[config.mk]
export PLATFORM = ihp-sg13g2
export DESIGN_NAME = exception_unit
export DESIGN_NICKNAME = d
export VERILOG_FILES = /design/src/rtl/exc_pkg.sv /design/src/rtl/irq_sync.sv /design/src/rtl/exception_unit.sv
export SDC_FILE = /design/constraint.sdc
export NUM_CORES = 1
export LEC_CHECK = 0
export ABC_CLOCK_PERIOD_IN_PS = 1350
export BUFFER_PORTS_ARGS = -buffer_cell sg13g2_buf_2
export CORE_ASPECT_RATIO = 0.75
export CORE_MARGIN = 20
export CORE_UTILIZATION = 45
export DETAILED_ROUTE_END_ITERATION = 16
export PLACE_DENSITY = 0.81
export RECOVER_POWER = 25
export SLEW_MARGIN = 10
export SYNTH_ARGS = -nofsm -noshare
export SYNTH_HDL_FRONTEND = slang
export SYNTH_HIERARCHICAL = 1
export SYNTH_SLANG_ARGS = --single-unit
[constraint.sdc]
create_clock -name clk -period 1.35 [get_ports clk]
set_clock_uncertainty 0.05 [all_clocks]
set_input_delay 0.3375 -clock clk [delete_from_list [all_inputs] [get_ports clk]]
set_output_delay 0.3375 -clock clk [all_outputs]
set_load 0.02 [all_outputs]
[src/rtl/exc_pkg.sv]
// Shared types and constants for the LEGv8 exception unit.
package exc_pkg;

    typedef enum logic [2:0] {
        IDLE,
        ENTER,
        HANDLER,
        RETURN,
        FAULT
    } exc_state_t;

    localparam logic [3:0]  ESTAT_NONE    = 4'b0000;
    localparam logic [3:0]  ESTAT_IRQ     = 4'b0001;
    localparam logic [3:0]  ESTAT_INVALID = 4'b0010;

    localparam logic [63:0] VECTOR_ADDR_DEFAULT = 64'hD8;

    function automatic logic [15:0] sat_inc16(input logic [15:0] v);
        return (v == '1) ? v : v + 16'd1;
    endfunction

endpackage

[src/rtl/irq_sync.sv]
// Multi-flop synchronizer for the raw interrupt line with a rising-edge
// detector; irq_rise is a single-cycle pulse per synchronized low->high edge.
module irq_sync #(
    parameter int unsigned SYNC_STAGES = 2
) (
    input  logic clk,
    input  logic reset,
    input  logic irq_raw,
    output logic irq_rise
);

    logic [SYNC_STAGES-1:0] sync_q;
    logic                   last_q;

    always_ff @(posedge clk or negedge reset) begin
        if (!reset) begin
            sync_q <= '0;
            last_q <= 1'b0;
        end else begin
            sync_q <= {sync_q[SYNC_STAGES-2:0], irq_raw};
            last_q <= sync_q[SYNC_STAGES-1];
        end
    end

    assign irq_rise = sync_q[SYNC_STAGES-1] & ~last_q;

endmodule

[src/rtl/exception_unit.sv]
// Exception entry/return sequencer for the single-cycle LEGv8 core.
// Optional saturating entry counters are built when EXC_CNT_EN is defined.
module exception_unit
    import exc_pkg::*;
#(
    parameter int unsigned   N           = 64,
    parameter logic [N-1:0]  VECTOR_ADDR = N'(VECTOR_ADDR_DEFAULT),
    parameter int unsigned   SYNC_STAGES = 2
) (
    input  logic         clk,
    input  logic         reset,
    input  logic         irq_raw,
    input  logic         Exc,
    input  logic [3:0]   EStatus,
    input  logic         ERet,
    input  logic         ExtIAck,
    input  logic [N-1:0] pc_curr,
    output logic         ExtIRQ,
    output logic         ExcAck,
    output logic         pc_redirect,
    output logic [N-1:0] pc_target,
    output logic         flush,
    output logic [N-1:0] ELR,
    output logic [3:0]   ESR,
    output logic         in_handler,
    output logic         double_fault
`ifdef EXC_CNT_EN
    ,
    output logic [15:0]  irq_count,
    output logic [15:0]  inv_count
`endif
);

    exc_state_t     state_q, state_d;
    logic           irq_rise;
    logic           irq_pending_q;
    logic [N-1:0]   elr_q;
    logic [3:0]     esr_q;

    irq_sync #(
        .SYNC_STAGES (SYNC_STAGES)
    ) u_irq_sync (
        .clk      (clk),
        .reset    (reset),
        .irq_raw  (irq_raw),
        .irq_rise (irq_rise)
    );

    // A new edge outranks a simultaneous acknowledge so no request is dropped.
    always_ff @(posedge clk or negedge reset) begin
        if (!reset) begin
            irq_pending_q <= 1'b0;
        end else if (irq_rise) begin
            irq_pending_q <= 1'b1;
        end else if (ExtIAck) begin
            irq_pending_q <= 1'b0;
        end
    end

    always_ff @(posedge clk or negedge reset) begin
        if (!reset) begin
            state_q <= IDLE;
        end else begin
            state_q <= state_d;
        end
    end

    always_ff @(posedge clk or negedge reset) begin
        if (!reset) begin
            elr_q <= '0;
            esr_q <= '0;
        end else if (state_q == ENTER) begin
            elr_q <= pc_curr;
            esr_q <= EStatus;
        end
    end

    always_comb begin
        state_d      = state_q;
        ExcAck       = 1'b0;
        flush        = 1'b0;
        pc_redirect  = 1'b0;
        pc_target    = '0;
        in_handler   = 1'b0;
        double_fault = 1'b0;
        case (state_q)
            IDLE: begin
                if (Exc) begin
                    state_d = ENTER;
                end
            end
            ENTER: begin
                ExcAck      = 1'b1;
                flush       = 1'b1;
                pc_redirect = 1'b1;
                pc_target   = VECTOR_ADDR;
                state_d     = HANDLER;
            end
            HANDLER: begin
                in_handler = 1'b1;
                // An exception inside the handler is fatal even alongside ERET.
                if (Exc) begin
                    state_d = FAULT;
                end else if (ERet) begin
                    state_d = RETURN;
                end
            end
            RETURN: begin
                pc_redirect = 1'b1;
                pc_target   = elr_q;
                state_d     = IDLE;
            end
            FAULT: begin
                double_fault = 1'b1;
                pc_redirect  = 1'b1;
                pc_target    = VECTOR_ADDR;
            end
            default: begin
                state_d = IDLE;
            end
        endcase
    end

    assign ExtIRQ = irq_pending_q & ~in_handler;
    assign ELR    = elr_q;
    assign ESR    = esr_q;

`ifdef EXC_CNT_EN
    always_ff @(posedge clk or negedge reset) begin
        if (!reset) begin
            irq_count <= '0;
            inv_count <= '0;
        end else if (state_q == ENTER) begin
            if (EStatus == ESTAT_IRQ) begin
                irq_count <= sat_inc16(irq_count);
            end
            if (EStatus == ESTAT_INVALID) begin
                inv_count <= sat_inc16(inv_count);
            end
        end
    end
`endif

endmodule

[ihp-sg13g2_excerpts/config.mk]
# Excerpt of ihp-sg13g2/config.mk
# The design's config.mk overrides what is set with ?=.
export DONT_USE_CELLS += \
sg13g2_lgcp_1 \
sg13g2_sighold \
sg13g2_slgcp_1 \
sg13g2_dfrbp_2
export IO_PLACER_V ?= Metal2
export IO_PLACER_H ?= Metal3
export MIN_ROUTING_LAYER    ?= Metal2
export MAX_ROUTING_LAYER    ?= Metal5
[ihp-sg13g2_excerpts/tech.lef]
# Excerpt of ihp-sg13g2/lef/sg13g2_tech.lef
LAYER Metal1
  TYPE ROUTING ;
  DIRECTION HORIZONTAL ;
  PITCH 0.42 ;
  WIDTH 0.16 ;
END Metal1
LAYER Metal2
  TYPE ROUTING ;
  DIRECTION VERTICAL ;
  PITCH 0.48 ;
  WIDTH 0.20 ;
END Metal2
LAYER Metal3
  TYPE ROUTING ;
  DIRECTION HORIZONTAL ;
  PITCH 0.42 ;
  WIDTH 0.20 ;
END Metal3
LAYER Metal4
  TYPE ROUTING ;
  DIRECTION VERTICAL ;
  PITCH 0.48 ;
  WIDTH 0.20 ;
END Metal4
LAYER Metal5
  TYPE ROUTING ;
  DIRECTION HORIZONTAL ;
  PITCH 0.42 ;
  WIDTH 0.20 ;
END Metal5
# Excerpt of ihp-sg13g2/lef/sg13g2_stdcell.lef
SITE CoreSite
  CLASS CORE ;
  SIZE 0.48 BY 3.78 ;
END CoreSite
[ihp-sg13g2_excerpts/setRC.tcl]
# Excerpt of ihp-sg13g2/setRC.tcl
# Resistance in kohm and capacitance in pF, per um of wire. Final timing uses extracted values instead.
set_layer_rc -layer Metal2 -resistance 2.53519E-03 -capacitance 1.69121E-04
set_layer_rc -layer Metal3 -resistance 1.54329E-03 -capacitance 1.82832E-04
set_layer_rc -layer Metal4 -resistance 6.31424E-04 -capacitance 1.66454E-04
set_layer_rc -layer Metal5 -resistance 6.84051E-04 -capacitance 8.57431E-05
set_wire_rc -signal -resistance 2.07259E-03 -capacitance 1.73072E-04
set_wire_rc -clock -resistance 2.48603E-03 -capacitance 1.44812E-04
[ihp-sg13g2_excerpts/cells.lib]
/* Parts of the Liberty data used for synthesis and timing (excerpt, values as in the source).
   Cells: for some kinds of gate, the type with the most instances after synthesis of run 1. It also
   covers part of the worst setup path after synthesis of run 1. Some of that path's arcs have their
   delay table, with only the index points near the path's slews and loads. The other tables are
   samples, cut to their first index points. Other cells, attributes and tables are omitted. */
/* ihp-sg13g2/lib/sg13g2_stdcell_typ_1p20V_25C.lib */
library (sg13g2_stdcell_typ_1p20V_25C) {
  delay_model : table_lookup;
  capacitive_load_unit (1,pf);
  leakage_power_unit : "1pW";
  time_unit : "1ns";
  voltage_unit : "1V";
  input_threshold_pct_fall : 50;
  input_threshold_pct_rise : 50;
  nom_temperature : 25;
  nom_voltage : 1.2;
  output_threshold_pct_fall : 50;
  output_threshold_pct_rise : 50;
  slew_lower_threshold_pct_fall : 20;
  slew_lower_threshold_pct_rise : 20;
  slew_upper_threshold_pct_fall : 80;
  slew_upper_threshold_pct_rise : 80;
  operating_conditions (sg13g2_stdcell_typ_1p20V_25C) {
    process : 1;
    temperature : 25;
    voltage : 1.2;
  }
  power_lut_template (POWER_7x7ds1) {
    variable_1 : input_transition_time;
    variable_2 : total_output_net_capacitance;
  }
  lu_table_template (TIMING_DELAY_7x7ds1) {
    variable_1 : input_net_transition;
    variable_2 : total_output_net_capacitance;
  }
  power_lut_template (passive_POWER_7x1ds1) {
    variable_1 : input_transition_time;
  }
  cell (sg13g2_and2_1) {
    area : 9.072;
    cell_leakage_power : 137.61;
    pin (X) {
      direction : "output";
      function : "(A*B)";
      timing () {
        related_pin : "B";
        timing_sense : positive_unate;
        timing_type : combinational;
        cell_rise (TIMING_DELAY_7x7ds1) {
          index_1 ("0.0186, 0.0966");
          index_2 ("0.001, 0.0234");
          values ( \
            "0.0708644, 0.139707", \
            "0.101782, 0.171414" \
          );
        }
      }
    }
    pin (A) {
      direction : "input";
      capacitance : 0.00254256;
    }
    pin (B) {
      direction : "input";
      capacitance : 0.00253612;
    }
  }
  cell (sg13g2_buf_8) {
    area : 23.5872;
    cell_leakage_power : 692.69;
    pin (X) {
      direction : "output";
      function : "A";
      timing () {
        related_pin : "A";
        timing_sense : positive_unate;
        timing_type : combinational;
        cell_rise (TIMING_DELAY_7x7ds1) {
          index_1 ("0.0186, 0.0966");
          index_2 ("0.001, 0.1872, 0.312");
          values ( \
            "0.0558704, 0.128711, 0.172578", \
            "0.0936785, 0.167695, 0.211413" \
          );
        }
      }
    }
    pin (A) {
      direction : "input";
      capacitance : 0.00856578;
    }
  }
  cell (sg13g2_dfrbpq_1) {
    area : 48.9888;
    cell_leakage_power : 510.516;
    pin (Q) {
      direction : "output";
      function : "IQ";
      timing () {
        related_pin : "CLK";
        timing_sense : non_unate;
        timing_type : rising_edge;
        cell_rise (TIMING_DELAY_7x7ds1) {
          index_1 ("0.0186, 0.0966, 0.174");
          index_2 ("0.001, 0.0234, 0.039");
          values ( \
            "0.156312, 0.221556, 0.264872", \
            "0.193883, 0.259702, 0.303134", \
            "0.219552, 0.28525, 0.328671" \
          );
        }
      }
    }
    pin (CLK) {
      direction : "input";
      capacitance : 0.00276968;
      internal_power () {
        rise_power (passive_POWER_7x1ds1) {
          index_1 ("0.0186, 0.0966, 0.174");
          values ( \
            "0.0110468, 0.0106605, 0.0106869" \
          );
        }
      }
    }
    pin (D) {
      direction : "input";
      capacitance : 0.00141962;
    }
    pin (RESET_B) {
      direction : "input";
      capacitance : 0.00508666;
    }
    ff (IQ,IQN) {
      clear : "RESET_B'";
      clocked_on : "CLK";
      next_state : "D";
    }
  }
  cell (sg13g2_mux2_1) {
    area : 18.144;
    cell_leakage_power : 246.339;
    pin (X) {
      direction : "output";
      function : "(!S*A0)+(S*A1)";
      internal_power () {
        related_pin : "S";
        rise_power (POWER_7x7ds1) {
          index_1 ("0.0186, 0.0966");
          index_2 ("0.001, 0.0234");
          values ( \
            "0.00907677, 0.00945737", \
            "0.00898543, 0.00934673" \
          );
        }
      }
    }
    pin (A0) {
      direction : "input";
      capacitance : 0.00278055;
    }
    pin (A1) {
      direction : "input";
      capacitance : 0.00288461;
    }
    pin (S) {
      direction : "input";
      capacitance : 0.00505031;
    }
  }
  cell (sg13g2_nor2b_1) {
    area : 9.072;
    pin (Y) {
      direction : "output";
      function : "!(A+!B_N)";
      timing () {
        related_pin : "B_N";
        timing_sense : positive_unate;
        timing_type : combinational;
        cell_rise (TIMING_DELAY_7x7ds1) {
          index_1 ("0.0186, 0.0966");
          index_2 ("0.001, 0.0234");
          values ( \
            "0.0718906, 0.203199", \
            "0.105429, 0.236985" \
          );
        }
      }
    }
    pin (A) {
      direction : "input";
      capacitance : 0.00292348;
    }
    pin (B_N) {
      direction : "input";
      capacitance : 0.00226593;
    }
  }
}
After elaboration in Yosys (flattened, before gate mapping)
Index checks and enable logic that the tools add are counted.
{"block": "word_totals", "elab_cells": 33, "in_bits": 74, "mem_count": 0, "mem_bits_rw": 0, "latchBits": 0, "regBits": 75, "output_inout_bits": 138, "rom_bits": 0}
{"block": "op_classes", "n_shift": 0, "reduce_logical": 5, "add_sub_neg": 0, "order_cmp": 0, "n_eq_ne": 6, "mux": 11, "n_bitwise": 5, "div_mod_pow": 0, "n_mul": 0}
{"cell": "case mux 64 bit (2 select lines)", "count": 1}
{"cell": "case mux 3 bit (4 select lines)", "count": 1}
{"cell": "two-way mux 3 bit", "count": 3}
{"cell": "equality test 3 x 2 -> 1 bit (second input constant)", "count": 2}
{"cell": "two-way mux 1 bit", "count": 6}
{"cell": "equality test 3 x 1 -> 1 bit (second input constant)", "count": 1}
{"cell": "equality test 3 bit (second input constant)", "count": 1}
{"cell": "zero test 3 bit", "count": 1}
{"cell": "inequality test 3 bit (second input constant)", "count": 1}
{"cell": "NOT 1 bit", "count": 3}
{"cell": "AND reduction 3 bit", "count": 1}
{"cell": "OR reduction 3 bit", "count": 1}
{"cell": "bitwise AND 1 bit", "count": 2}
{"cell": "inequality test 2 bit (second input constant)", "count": 1}
{"cell": "nonzero test 2 bit", "count": 1}
{"cell": "OR reduction 2 bit", "count": 1}

Logic depth before layout (Yosys ltp)
Gate-level depths: netlist of run 1.
{"block": "depth", "word_depth": 4, "ltp_mapped": 6, "mapped_depth_nobuf": 3}

By module
Netlist of run 1, hierarchy kept.
{"mod": "exception_unit", "seq_area_each_um2": 3527.2, "area_per_inst_um2": 6023.8, "instances": 1, "cells_per_inst": 247}
{"mod": "irq_sync", "seq_area_each_um2": 147.0, "area_per_inst_um2": 159.7, "instances": 1, "cells_per_inst": 4}

Worst setup path before layout of run 1
No wires, ideal clock.
{"block": "synth_path", "kind": "register to output", "start": "register state_q[1]", "end": "output port pc_target[0]", "path_buffers": 3, "path_stages_with_launch": 7, "required_ps": 962, "t_arrival_ps": 817, "path_slack_ps": 146, "cell_sequence": "dfrbpq_1 -> buf_8 -> nor2b_1 -> and2_1 -> buf_8 -> buf_8 -> and2_1"}
{"block": "synth_between", "elab_chain_len": 3, "elab_cells_between_ends": 5, "classes_between": "3 x eq/ne; 1 x mux; 1 x reduce/logical"}
{"item": "from (decl)", "line": "exception_unit.sv:34", "text": "exc_state_t state_q, state_d;"}
{"item": "from (signal assigned)", "line": "exception_unit.sv:64", "text": "state_q <= state_d;"}
{"item": "equality test 3 x 1 -> 1 bit / equality test 3 bit (equally long branches)", "line": "exception_unit.sv:86", "text": "case (state_q)"}
{"item": "OR reduction 2 bit (no source line)"}
{"item": "case mux 64 bit (2 select lines) *", "line": "exception_unit.sv:86"}
{"item": "to (decl)", "line": "exception_unit.sv:21", "text": "output logic [N-1:0] pc_target,"}
Mark *: on every way between the ends. The rest lies on a longest branch, timed or not.

Final worst setup path of run 1
{"block": "layout_path", "start": "register state_q[1]", "end": "output port pc_target[8]"}
The elaborated chain is that of the path after synthesis.

The excerpt's cells in the synthesized netlist of run 1
{"lib_cell": "dfrbpq_1", "count": 75, "total_area_um2": 3674.2}
{"lib_cell": "and2_1", "count": 61, "total_area_um2": 553.4}
{"lib_cell": "mux2_1", "count": 60, "total_area_um2": 1088.6}
{"lib_cell": "buf_8", "count": 14, "total_area_um2": 330.2}
{"lib_cell": "nor2b_1", "count": 8, "total_area_um2": 72.6}
{"lib_cell": "other types (15)", "count": 33, "total_area_um2": 464.5}
{"lib_cell": "all cells", "count": 251, "total_area_um2": 6183.5}

Worst setup path after synthesis of run 1, arc by arc
No wires, ideal clock.
{"block": "synth_launch", "kind": "register to output", "launch_clk_at_ns": 0.0000}
{"lib_cell": "dfrbpq_1", "pins": "CLK to Q", "edge_in_out": "rise to rise", "input_transition_ns": 0.0000, "load_pF": 0.0145, "arc_delay_ns": 0.1865}
{"lib_cell": "buf_8", "pins": "A to X", "edge_in_out": "rise to rise", "input_transition_ns": 0.0688, "load_pF": 0.0256, "arc_delay_ns": 0.0899}
{"lib_cell": "nor2b_1", "pins": "B_N to Y", "edge_in_out": "rise to rise", "input_transition_ns": 0.0285, "load_pF": 0.0080, "arc_delay_ns": 0.1171}
{"lib_cell": "and2_1", "pins": "B to X", "edge_in_out": "rise to rise", "input_transition_ns": 0.0889, "load_pF": 0.0087, "arc_delay_ns": 0.1227}
{"lib_cell": "buf_8", "pins": "A to X", "edge_in_out": "rise to rise", "input_transition_ns": 0.0508, "load_pF": 0.0522, "arc_delay_ns": 0.0917}
{"lib_cell": "buf_8", "pins": "A to X", "edge_in_out": "rise to rise", "input_transition_ns": 0.0404, "load_pF": 0.0259, "arc_delay_ns": 0.0762}
{"lib_cell": "and2_1", "pins": "B to X", "edge_in_out": "rise to rise", "input_transition_ns": 0.0274, "load_pF": 0.0200, "arc_delay_ns": 0.1328}
{"block": "synth_path_end", "t_arrival_ns": 0.8169, "required_ns": 0.9625, "path_slack_ns": 0.1456}

==> metrics.md, run 1 <==
| Metric | Value |
|---|---|
| Most common library cells after synthesis | dfrbpq_1 (75), and2_1 (61), mux2_1 (60) |
| Startpoint types | register |
| Slew Viols, Final | 0 |
| Total Power | 11100 uW |
| Later-pin clock latency in the skew report | 0.33 ns |
| Ys flop type | dfrbpq_1 |
| Filler Cell Count | 515 |
| Max-cap violation count | 0 |
| Static Leak | 0.351 uW |
| Crit Path Max Fanout | 8 |
| Synthesized area | 0.00618 mm2 |
| Final period util | 1.15 |
| H-tree depth | 4 |
| Multi-input gate area | 0.00208 mm2 |
| Clock transition at the registers of the reported paths | 0.03 ns |
| Grt ovf | 0 |
| # DRC | 0 |
| Via count | 2794 |
| Pre-Repair DR Iteration Count | 4 |
| # IOs | 212 |
| Root Driver | buf_4 |
| Most common cell in the netlist | dfrbpq_1 |
| Register area | 0.00368 mm2 |
| Area grow syn2layout | 55.4% |
| FMAX | 642 MHz |
| Port bufs | 211 |
| Min Tclk post-route | 1.56 ns |
| Tap Count | 0 |
| DR iter-0 viols | 167 |
| RSZ-0062 raised after global routing | true |
| Flops & latches, synth | 75 |
| Gp weighted congestion | 0.621 |
| Height of the die | 142 um |
| WL/cell | 32.6 um |
| P_int | 7960 uW |
| Initial antenna violation count | 0 |
| TritonCTS clock tree | built |
| CP required | 0.96 ns |
| Syn nets | 325 |
| Outcome | finished, violations left |
| Yosys top cell area share | 0.594 |
| Failing checks | max-fanout violations, negative setup slack |
| Die area | 0.0248 mm2 |
| Total CTS buffers | 17 |
| Power per cell area | 1150 mW/mm2 |
| Net Sw Power | 3120 uW |
| YS warnings | 4 |
| Final WL | 17.1 mm |
| DP HPWL | 13.2 mm |
| Setup CP Type | reg -> out |
| Final setup fails | 69 |
| Synth Area per Inst | 24.6 um2 |
| Hold Path Class | in -> reg |
| Sequential share of power | 0.453 |
| Net Sw Frac | 0.282 |
| Top post-synthesis cells by area | dfrbpq_1 (59%), mux2_1 (18%), and2_1 (8.9%) |
| Vias per inst | 5.32 |
| Final nets | 596 |
| Metal3 WL | 7.76 mm |
| Clk buf depth | 2 |
| Gate power share | 0.414 |
| Slew margin rel. | 0.908 |
| Maximum number of pins on one net before global-route repair | 17 |
| Layout cell share with drive strength beyond 1 | 0.547 |
| PnR worst setup slack | -0.207 ns |
| Die W | 175 um |
| Hold buffer count at CTS | 0 |
| Vias in the first global route | 2919 |
| Crit. End Element | output pin |
| Seq/Total Area, Yosys | 0.594 |
| Worst EP arrival | 1.17 ns |
| Starting Density | 0.466 |
| Clock group share of total power | 0.134 |
| First-pass GRT wire length | 23.2 mm |
| Antenna diodes | 0 |
| Setup TNS | -11.68 ns |
| Gate Count Post-Synth | 251 |
| FP Rows | 26 |
| Core footprint | 0.0133 mm2 |
| Number of nets with antenna violations after routing | 0 |
| Worst-margin pin slew | 0.231 ns |
| Max-fanout violation count | 1 |
| VDD IR-drop max | 14.9 mV |
| Metal2 WL | 9.07 mm |
| Dpl ws | -0.0369 ns |
| Clk sinks | 75 |
| Area leader, netlist | dfrbpq_1 |
| GRT Util Overall | 0.0862 |
| Metal4 Routed Length | 263 um |
| Unique masters post-synth | 20 |
| Final-report hold violation count | 0 |
[cell type report]
type                    instances  share of cell area
multi-input cells             156               0.217
repair buffers                270               0.356
clock inverters                 5             0.00283
flip-flops and latches         75               0.383
inverters                       2             0.00132
clock buffers                  17              0.0408
[state kept, by name, summed over array words and instances (netlist names)]
signal             flops
u_irq_sync/last_q      1
state_q                3
u_irq_sync/sync_q      2
irq_pending_q          1
ESR                    4
ELR                   64
[metal layers]
| layer | track usage | share of wire | up-vias |
|---|---|---|---|
| Metal5 | 0 | 0 | - |
| Metal4 | 0 | 0.015 | 0 |
| Metal3 | 0.145 | 0.45 | 34 |
| Metal2 | 0.208 | 0.53 | 1322 |
| Metal1 | - | - | 1438 |
[cell usage in the layout (no fill, tap or decap), drive strengths merged]
cell,count
inv,7
dfrbpq,75
nor2,3
nand2b,2
nand2,3
a21o,1
o21ai,4
nor3,1
and2,61
buf,287
a21oi,2
or2,1
mux2,69
nor2b,9
[logic make-up (layout without fill, tap and decap cells)]
logic type | count (synthesis) | in the layout | synth area share
AND/OR/NAND/NOR | 80 | 80 | 0.118
flip-flops | 75 | 75 | 0.594
multiplexers | 69 | 69 | 0.205
buffers and inverters | 20 | 294 | 0.0722
AO/OA/AOI/OAI | 7 | 7 | 0.0109
[critical path: stages (launching register included)]
cell,delay (ns)
dfrbpq_2,0.19
nor2b_2,0.10
and2_2,0.15
buf_8,0.10
buf_16,0.07
buf_16,0.06
and2_1,0.10
buf_8,0.08
[power groups by stage]
| stage | logic (uW) | clock network [uW] | registers [uW] |
|---|---|---|---|
| 6_report | 4590 | 1480 | 5020 |
| 3_5_place_dp | 3780 | 0 | 5030 |
| 4_1_cts | 4170 | 1510 | 5010 |
| 5_1_grt | 4830 | 1590 | 5120 |
| 3_3_place_gp | 3730 | 0 | 4980 |
| 2_1_floorplan | 1980 | 0 | 5470 |
[worst paths after layout]
check / from / endpoint / slack, ns / depth (start not counted)
min in group asynchronous: reset / ESR[0] / 0.26 / 1
max: state_q[1] / pc_target[8] / -0.21 / 7
min reg2reg: u_irq_sync/sync_q[0] / u_irq_sync/sync_q[1] / 0.15 / 0
max reg2reg: state_q[1] / ELR[25] / 0.07 / 10
max in group asynchronous: reset / irq_pending_q / 0.45 / 3
min: irq_raw / u_irq_sync/sync_q[0] / 0.05 / 1
[timing repair]
item | CTS | global route
pin swaps | 5 | 3
setup endpoints to repair | 70 | 121
setup buffers | 10 | 8
gates resized for setup | 53 | 52
[stage by stage]
stage / area, um2 / hold WS (ns) / util / std cells
2_1_floorplan: 6180 / 0.134 / - / 251
3_3_place_gp: 8080 / 0.135 / 0.609 / 485
3_5_place_dp: 8080 / 0.146 / 0.610 / 486
4_1_cts: 9050 / 0.0377 / 0.683 / 518
5_1_grt: 9610 / 0.0232 / 0.725 / 525
6_report: 9610 / 0.0491 / 0.725 / 525
No activity file was read; power rests on OpenSTA's default activity.
==> run 2: changes to the inputs <==
--- a/config.mk
+++ b/config.mk
@@ -5,7 +5,7 @@
 export SDC_FILE = /design/constraint.sdc
 export NUM_CORES = 1
 export LEC_CHECK = 0
-export ABC_CLOCK_PERIOD_IN_PS = 1350
+export ABC_CLOCK_PERIOD_IN_PS = 1900
 export BUFFER_PORTS_ARGS = -buffer_cell sg13g2_buf_2
 export CORE_ASPECT_RATIO = 0.75
 export CORE_MARGIN = 20
@@ -13,7 +13,7 @@
 export DETAILED_ROUTE_END_ITERATION = 16
 export PLACE_DENSITY = 0.81
 export RECOVER_POWER = 25
-export SLEW_MARGIN = 10
+export SLEW_MARGIN = 15
 export SYNTH_ARGS = -nofsm -noshare
 export SYNTH_HDL_FRONTEND = slang
 export SYNTH_HIERARCHICAL = 1
==> constraint.sdc (replaced) <==
create_clock -name clk -period 1.9 [get_ports clk]
set_clock_uncertainty 0.05 [all_clocks]
set_input_delay 0.475 -clock clk [delete_from_list [all_inputs] [get_ports clk]]
set_output_delay 0.475 -clock clk [all_outputs]
set_load 0.02 [all_outputs]
==> run 2 against run 1 <==
Net effect:
- the flow finishes with violations (max-fanout violations)
- global-route usage is 0.38 points lower
- via count down 5.7%
- combinational power down 43%
- critical path depth unchanged
- clock-buffer cell count did not move
- routed wire length down 9.7%
- clock power shrank 29%
- register-to-register slack better by 0.39 ns
- die area unchanged
- first-iteration DRC count down 36%
- utilization down 8.9 points
- largest cell class unchanged
- highest routed layer is now Metal5
==> metrics.md, run 2 (synthesis results as in run 1) <==
| Metric | Value |
|---|---|
| Pre-Repair DR Iteration Count | 4 |
| Antenna diodes | 0 |
| Top Layer Used | Metal5 |
| Area grow syn2layout | 36.4% |
| Final nets | 581 |
| Max-fanout violation count | 1 |
| Outcome | finished, violations left |
| Clk buf depth | 2 |
| Max reg flops | 64 |
| Maximum number of pins on one net before global-route repair | 17 |
| DP HPWL | 13.0 mm |
| Core footprint | 0.0133 mm2 |
| Metal4 Routed Length | 94 um |
| WL/cell | 30.3 um |
| FMAX | 555 MHz |
| Min Tclk post-route | 1.80 ns |
| Slew margin rel. | 0.908 |
| Starting Density | 0.466 |
| Total CTS buffers | 17 |
| Most frequent cells in the layout | buf_2 (214), dfrbpq_1 (74), and2_1 (60), mux2_1 (60), buf_1 (39) |
| First-pass GRT wire length | 22.0 mm |
| Gp weighted congestion | 0.624 |
| Setup CP Type | reg -> out |
| Metal3 WL | 7.91 mm |
| Crit. End Element | output pin |
| Later-pin clock latency in the skew report | 0.33 ns |
| Hold Path Class | reg -> reg |
| Static Leak | 0.367 uW |
| Number of nets with antenna violations after routing | 0 |
| FP Rows | 26 |
| H-tree depth | 4 |
| CP required | 1.37 ns |
| # DRC | 0 |
| Slew Viols, Final | 0 |
| Final-report hold violation count | 0 |
| Initial antenna violation count | 0 |
| Final WL | 15.4 mm |
| Max-cap violation count | 0 |
| Port bufs | 211 |
| Startpoint types | register |
| Die area | 0.0248 mm2 |
| Height of the die | 142 um |
| Metal2 WL | 7.43 mm |
| Crit Path Max Fanout | 4 |
| Clk sinks | 75 |
| Layout cell share with drive strength beyond 1 | 0.484 |
| Vias in the first global route | 2929 |
| Critical path cell sequence | nor2b_2 > and2_2 > buf_2 > buf_1 > buf_1 > and2_1 > buf_2 |
| DR iter-0 viols | 107 |
| Dpl cells | 483 |
| Worst EP arrival | 1.28 ns |
| Most common cell after layout, fill and taps aside | buf_2 |
| Die W | 175 um |
| Critical path's largest stage delay | 0.20 ns |
| Final period util | 0.949 |
| Root Driver | buf_4 |
| VDD IR-drop max | 13.5 mV |
| Setup TNS | 0 ns |
| # IOs | 212 |
| Via count | 2634 |
| Power per cell area | 856 mW/mm2 |
| Final setup fails | 0 |
| GRT Util Overall | 0.0824 |
| Tap Count | 0 |
| Worst-margin pin slew | 0.231 ns |
| Grt ovf | 0 |
| TritonCTS clock tree | built |
| RSZ-0062 raised after global routing | false |
| Slowest cell on crit path | dfrbpq_2 |
| Fin cells | 510 |
| Failing checks | max-fanout violations |
| Vias per inst | 5.16 |
| Clock transition at the registers of the reported paths | 0.03 ns |
## run 2: cell count changes in the layout (fill, tap and decap cells not counted), sizes merged
cell and change:
buf -15
## run 2: worst paths after layout
check                           depth (start not counted)                   end  slack [ns]            startpoint
worst max-delay path                                    7         pc_target[58]         0.1            state_q[1]
worst min-delay path                                    0  u_irq_sync/sync_q[1]        0.15  u_irq_sync/sync_q[0]
worst max register to register                          6                ELR[8]        0.46            state_q[0]
worst min register to register                          0  u_irq_sync/sync_q[1]        0.15  u_irq_sync/sync_q[0]
max in group asynchronous                               3               ELR[15]        0.98                 reset
min in group asynchronous                               1                ESR[1]        0.29                 reset
## run 2: final cells by class
class                      count  area (um2)
clock buffer                  17         392
inverter                       2        10.9
timing repair buffer         255        2260
sequential                    75        3680
fill                         675        4820
clock inverter                 5        27.2
multi-input combinational    156        2060
## run 2: worst max-delay path: cells and delay by family, from the launching register on
| family | cells | cell delay, ns |
|---|---|---|
| buffers and inverters | 4 | 0.39 |
| flip-flops | 1 | 0.20 |
| AND/OR/NAND/NOR | 3 | 0.36 |
## run 2: power breakdown
part	internal, uW	switching (uW)
Sequential	3190	365
Clock	641	404
Combinational	1320	1300
## run 2: what timing repair did
item / CTS / global route
setup buffers: 0 / 4
pin swaps: 0 / 0
endpoints found under the setup margin: 19 / 41
resized for setup: 2 / 5
hold buffers: 0 / 0
## run 2: through the flow
step | worst slack, ns | area, um2 | utilization | total power, uW | hold WS (ns)
3_5_place_dp | 0.310 | 7970 | 0.601 | 6190 | 0.136
5_1_grt | 0.00207 | 8430 | 0.636 | 7550 | 0.152
4_1_cts | 0.00164 | 8390 | 0.633 | 7260 | 0.147
3_3_place_gp | 0.399 | 7970 | 0.601 | 6130 | 0.137
6_report | 0.0978 | 8430 | 0.636 | 7220 | 0.147
2_1_floorplan | 0.558 | 6180 | - | 5290 | 0.134
## run 2: metal layers
metal / vias to the layer above / track usage
Metal4: 2 / 0
Metal5: - / 0
Metal3: 13 / 0.150
Metal1: 1410 / -
Metal2: 1209 / 0.183
==> run 3: changes to the inputs <==
--- a/config.mk
+++ b/config.mk
@@ -10,9 +10,12 @@
 export CORE_ASPECT_RATIO = 0.75
 export CORE_MARGIN = 20
 export CORE_UTILIZATION = 45
+export CTS_BUF_LIST = sg13g2_buf_8
 export DETAILED_ROUTE_END_ITERATION = 16
+export GPL_TIMING_DRIVEN = 0
 export PLACE_DENSITY = 0.81
 export RECOVER_POWER = 25
+export REMOVE_ABC_BUFFERS = 1
 export SLEW_MARGIN = 15
 export SYNTH_ARGS = -nofsm -noshare
 export SYNTH_HDL_FRONTEND = slang
==> run 3 against run 2 <==
Net effect:
- the flow still finishes with violations (max-fanout violations)
- sequential share of layout area grew 0.27 points
- routed wire length up 4.1%
- first-iteration DRC count fell by 9.3%
- register-to-register slack got worse by 0.19 ns
- critical path depth did not move
- power shrank 0.35%
- critical path type unchanged
- fmax increased by 0.52%
- cell area down 0.62%
- via count rose by 1.9%
- die area did not move
- setup slack gained 0.0094 ns
==> metrics.md, run 3 (synthesis results as in run 1) <==
| Metric | Value |
|---|---|
| Most frequent cells in the layout | buf_2 (183), dfrbpq_1 (74), buf_1 (61), and2_1 (60), mux2_1 (60) |
| WL/cell | 31.9 um |
| Number of nets with antenna violations after routing | 0 |
| Max-cap violation count | 0 |
| Metal3 WL | 8.10 mm |
| Max reg flops | 64 |
| Metal2 WL | 7.81 mm |
| # DRC | 0 |
| Clk buf depth | 2 |
| Core footprint | 0.0133 mm2 |
| Critical path startpoint | state_q[1] |
| CP required | 1.37 ns |
| Gp weighted congestion | 0.630 |
| Grt ovf | 0 |
| Worst EP arrival | 1.27 ns |
| Slew margin rel. | 0.904 |
| Maximum number of pins on one net before global-route repair | 17 |
| Critical path's largest stage delay | 0.20 ns |
| RR Endpoint | ELR[53] |
| Height of the die | 142 um |
| Die area | 0.0248 mm2 |
| TritonCTS clock tree | built |
| First-pass GRT wire length | 23.0 mm |
| DR iter-0 viols | 97 |
| Design Area, Final | 0.00838 mm2 |
| Worst reg2reg path depth | 6 |
| Fin util | 0.632 |
| Final WL | 16.1 mm |
| Tap Count | 0 |
| Port bufs | 211 |
| Final period util | 0.944 |
| GRT Util Overall | 0.0867 |
| Crit Reg-Reg Startpoint | state_q[0] |
| Startpoint types | register |
| Root Driver | buf_8 |
| Static Leak | 0.370 uW |
| Setup CP Type | reg -> out |
| Slew Viols, Final | 0 |
| Crit. End Element | output pin |
| R2r setup slk | 0.27 ns |
| Total CTS buffers | 17 |
| Max-fanout violation count | 1 |
| Via count | 2685 |
| Power per cell area | 858 mW/mm2 |
| Pre-Repair DR Iteration Count | 4 |
| Antenna diodes | 0 |
| Area after DPL | 0.00793 mm2 |
| Die W | 175 um |
| H-tree depth | 4 |
| Final setup fails | 0 |
| Final hold slack | 0.146 ns |
| Worst-margin pin slew | 0.241 ns |
| Hold Path Class | reg -> reg |
| Outcome | finished, violations left |
| Metal4 Routed Length | 143 um |
| RSZ-0062 raised after global routing | false |
| # IOs | 212 |
| Starting Density | 0.466 |
| FMAX | 558 MHz |
| Most common cell after layout, fill and taps aside | buf_2 |
| Failing checks | max-fanout violations |
| CP endpoint | pc_target[18] |
| Vias per inst | 5.34 |
| Crit Path Max Fanout | 8 |
| Layout cell share with drive strength beyond 1 | 0.435 |
| Initial antenna violation count | 0 |
| DP HPWL | 13.4 mm |
| Later-pin clock latency in the skew report | 0.22 ns |
| Clock transition at the registers of the reported paths | 0.03 ns |
| FP Rows | 26 |
| Critical path cell sequence | buf_8 > nor2b_2 > and2_2 > buf_8 > buf_2 > and2_1 > buf_2 |
| VDD IR-drop max | 9.09 mV |
| Area grow syn2layout | 35.5% |
| Final nets | 574 |
| Final-report hold violation count | 0 |
| Clk sinks | 75 |
| Slowest cell on crit path | dfrbpq_2 |
| Min Tclk post-route | 1.79 ns |
| Vias in the first global route | 2994 |
## run 3: changes by cell type in the layout (fill, tap and decap cells not counted), sizes merged
cell	delta
buf	-7
## run 3: worst max-delay path, delay by kind of cell, from the launching register on
family / cells / cell delay, ns
buf+inv: 4 / 0.42
flops: 1 / 0.20
simple gates: 3 / 0.43
## run 3: layer usage
| layer | track usage | vias up | part of all wire |
|---|---|---|---|
| Metal4 | 0.000748 | 0 | 0.0089 |
| Metal3 | 0.158 | 23 | 0.50 |
| Metal2 | 0.191 | 1267 | 0.49 |
| Metal5 | 0 | - | 0 |
| Metal1 | - | 1395 | - |
## run 3: stage by stage
stage	cells	setup WS [ns]	power, uW	setup TNS (ns)
2_1_floorplan	233	-0.177	5120	-10.02
3_3_place_gp	444	-0.816	6190	-43.23
3_5_place_dp	481	-0.0916	6200	-2.22
4_1_cts	503	0.00156	7290	0
5_1_grt	503	0.0214	7510	0
6_report	503	0.107	7190	0
## run 3: what timing repair did
action	4_1_cts	5_1_grt
setup buffers	1	0
hold buffers	0	0
endpoints found under the setup margin	60	47
gates resized for setup	13	10
## run 3: power by group
group	total (uW)	internal, uW	switching, uW
Sequential	3550	3190	361
Clock	1070	658	409
Combinational	2570	1260	1310
## run 3: layout make-up
cell class                 instances  area [um2]
fill                             668        4880
sequential                        75        3680
timing repair buffer             248        2200
multi-input combinational        156        2070
clock buffer                      17         401
clock inverter                     5        27.2
inverter                           2        10.9
## run 3: worst min path at each step
stage / startpoint / to / slack (ns) / cells after the start
2_1_floorplan: u_irq_sync/sync_q[0] / u_irq_sync/sync_q[1] / 0.13 / 0
3_3_place_gp: u_irq_sync/sync_q[0] / u_irq_sync/sync_q[1] / 0.14 / 0
3_5_place_dp: u_irq_sync/sync_q[0] / u_irq_sync/sync_q[1] / 0.14 / 0
4_1_cts: u_irq_sync/sync_q[0] / u_irq_sync/sync_q[1] / 0.15 / 0
5_1_grt: u_irq_sync/sync_q[0] / u_irq_sync/sync_q[1] / 0.16 / 0
6_report: u_irq_sync/sync_q[0] / u_irq_sync/sync_q[1] / 0.15 / 0
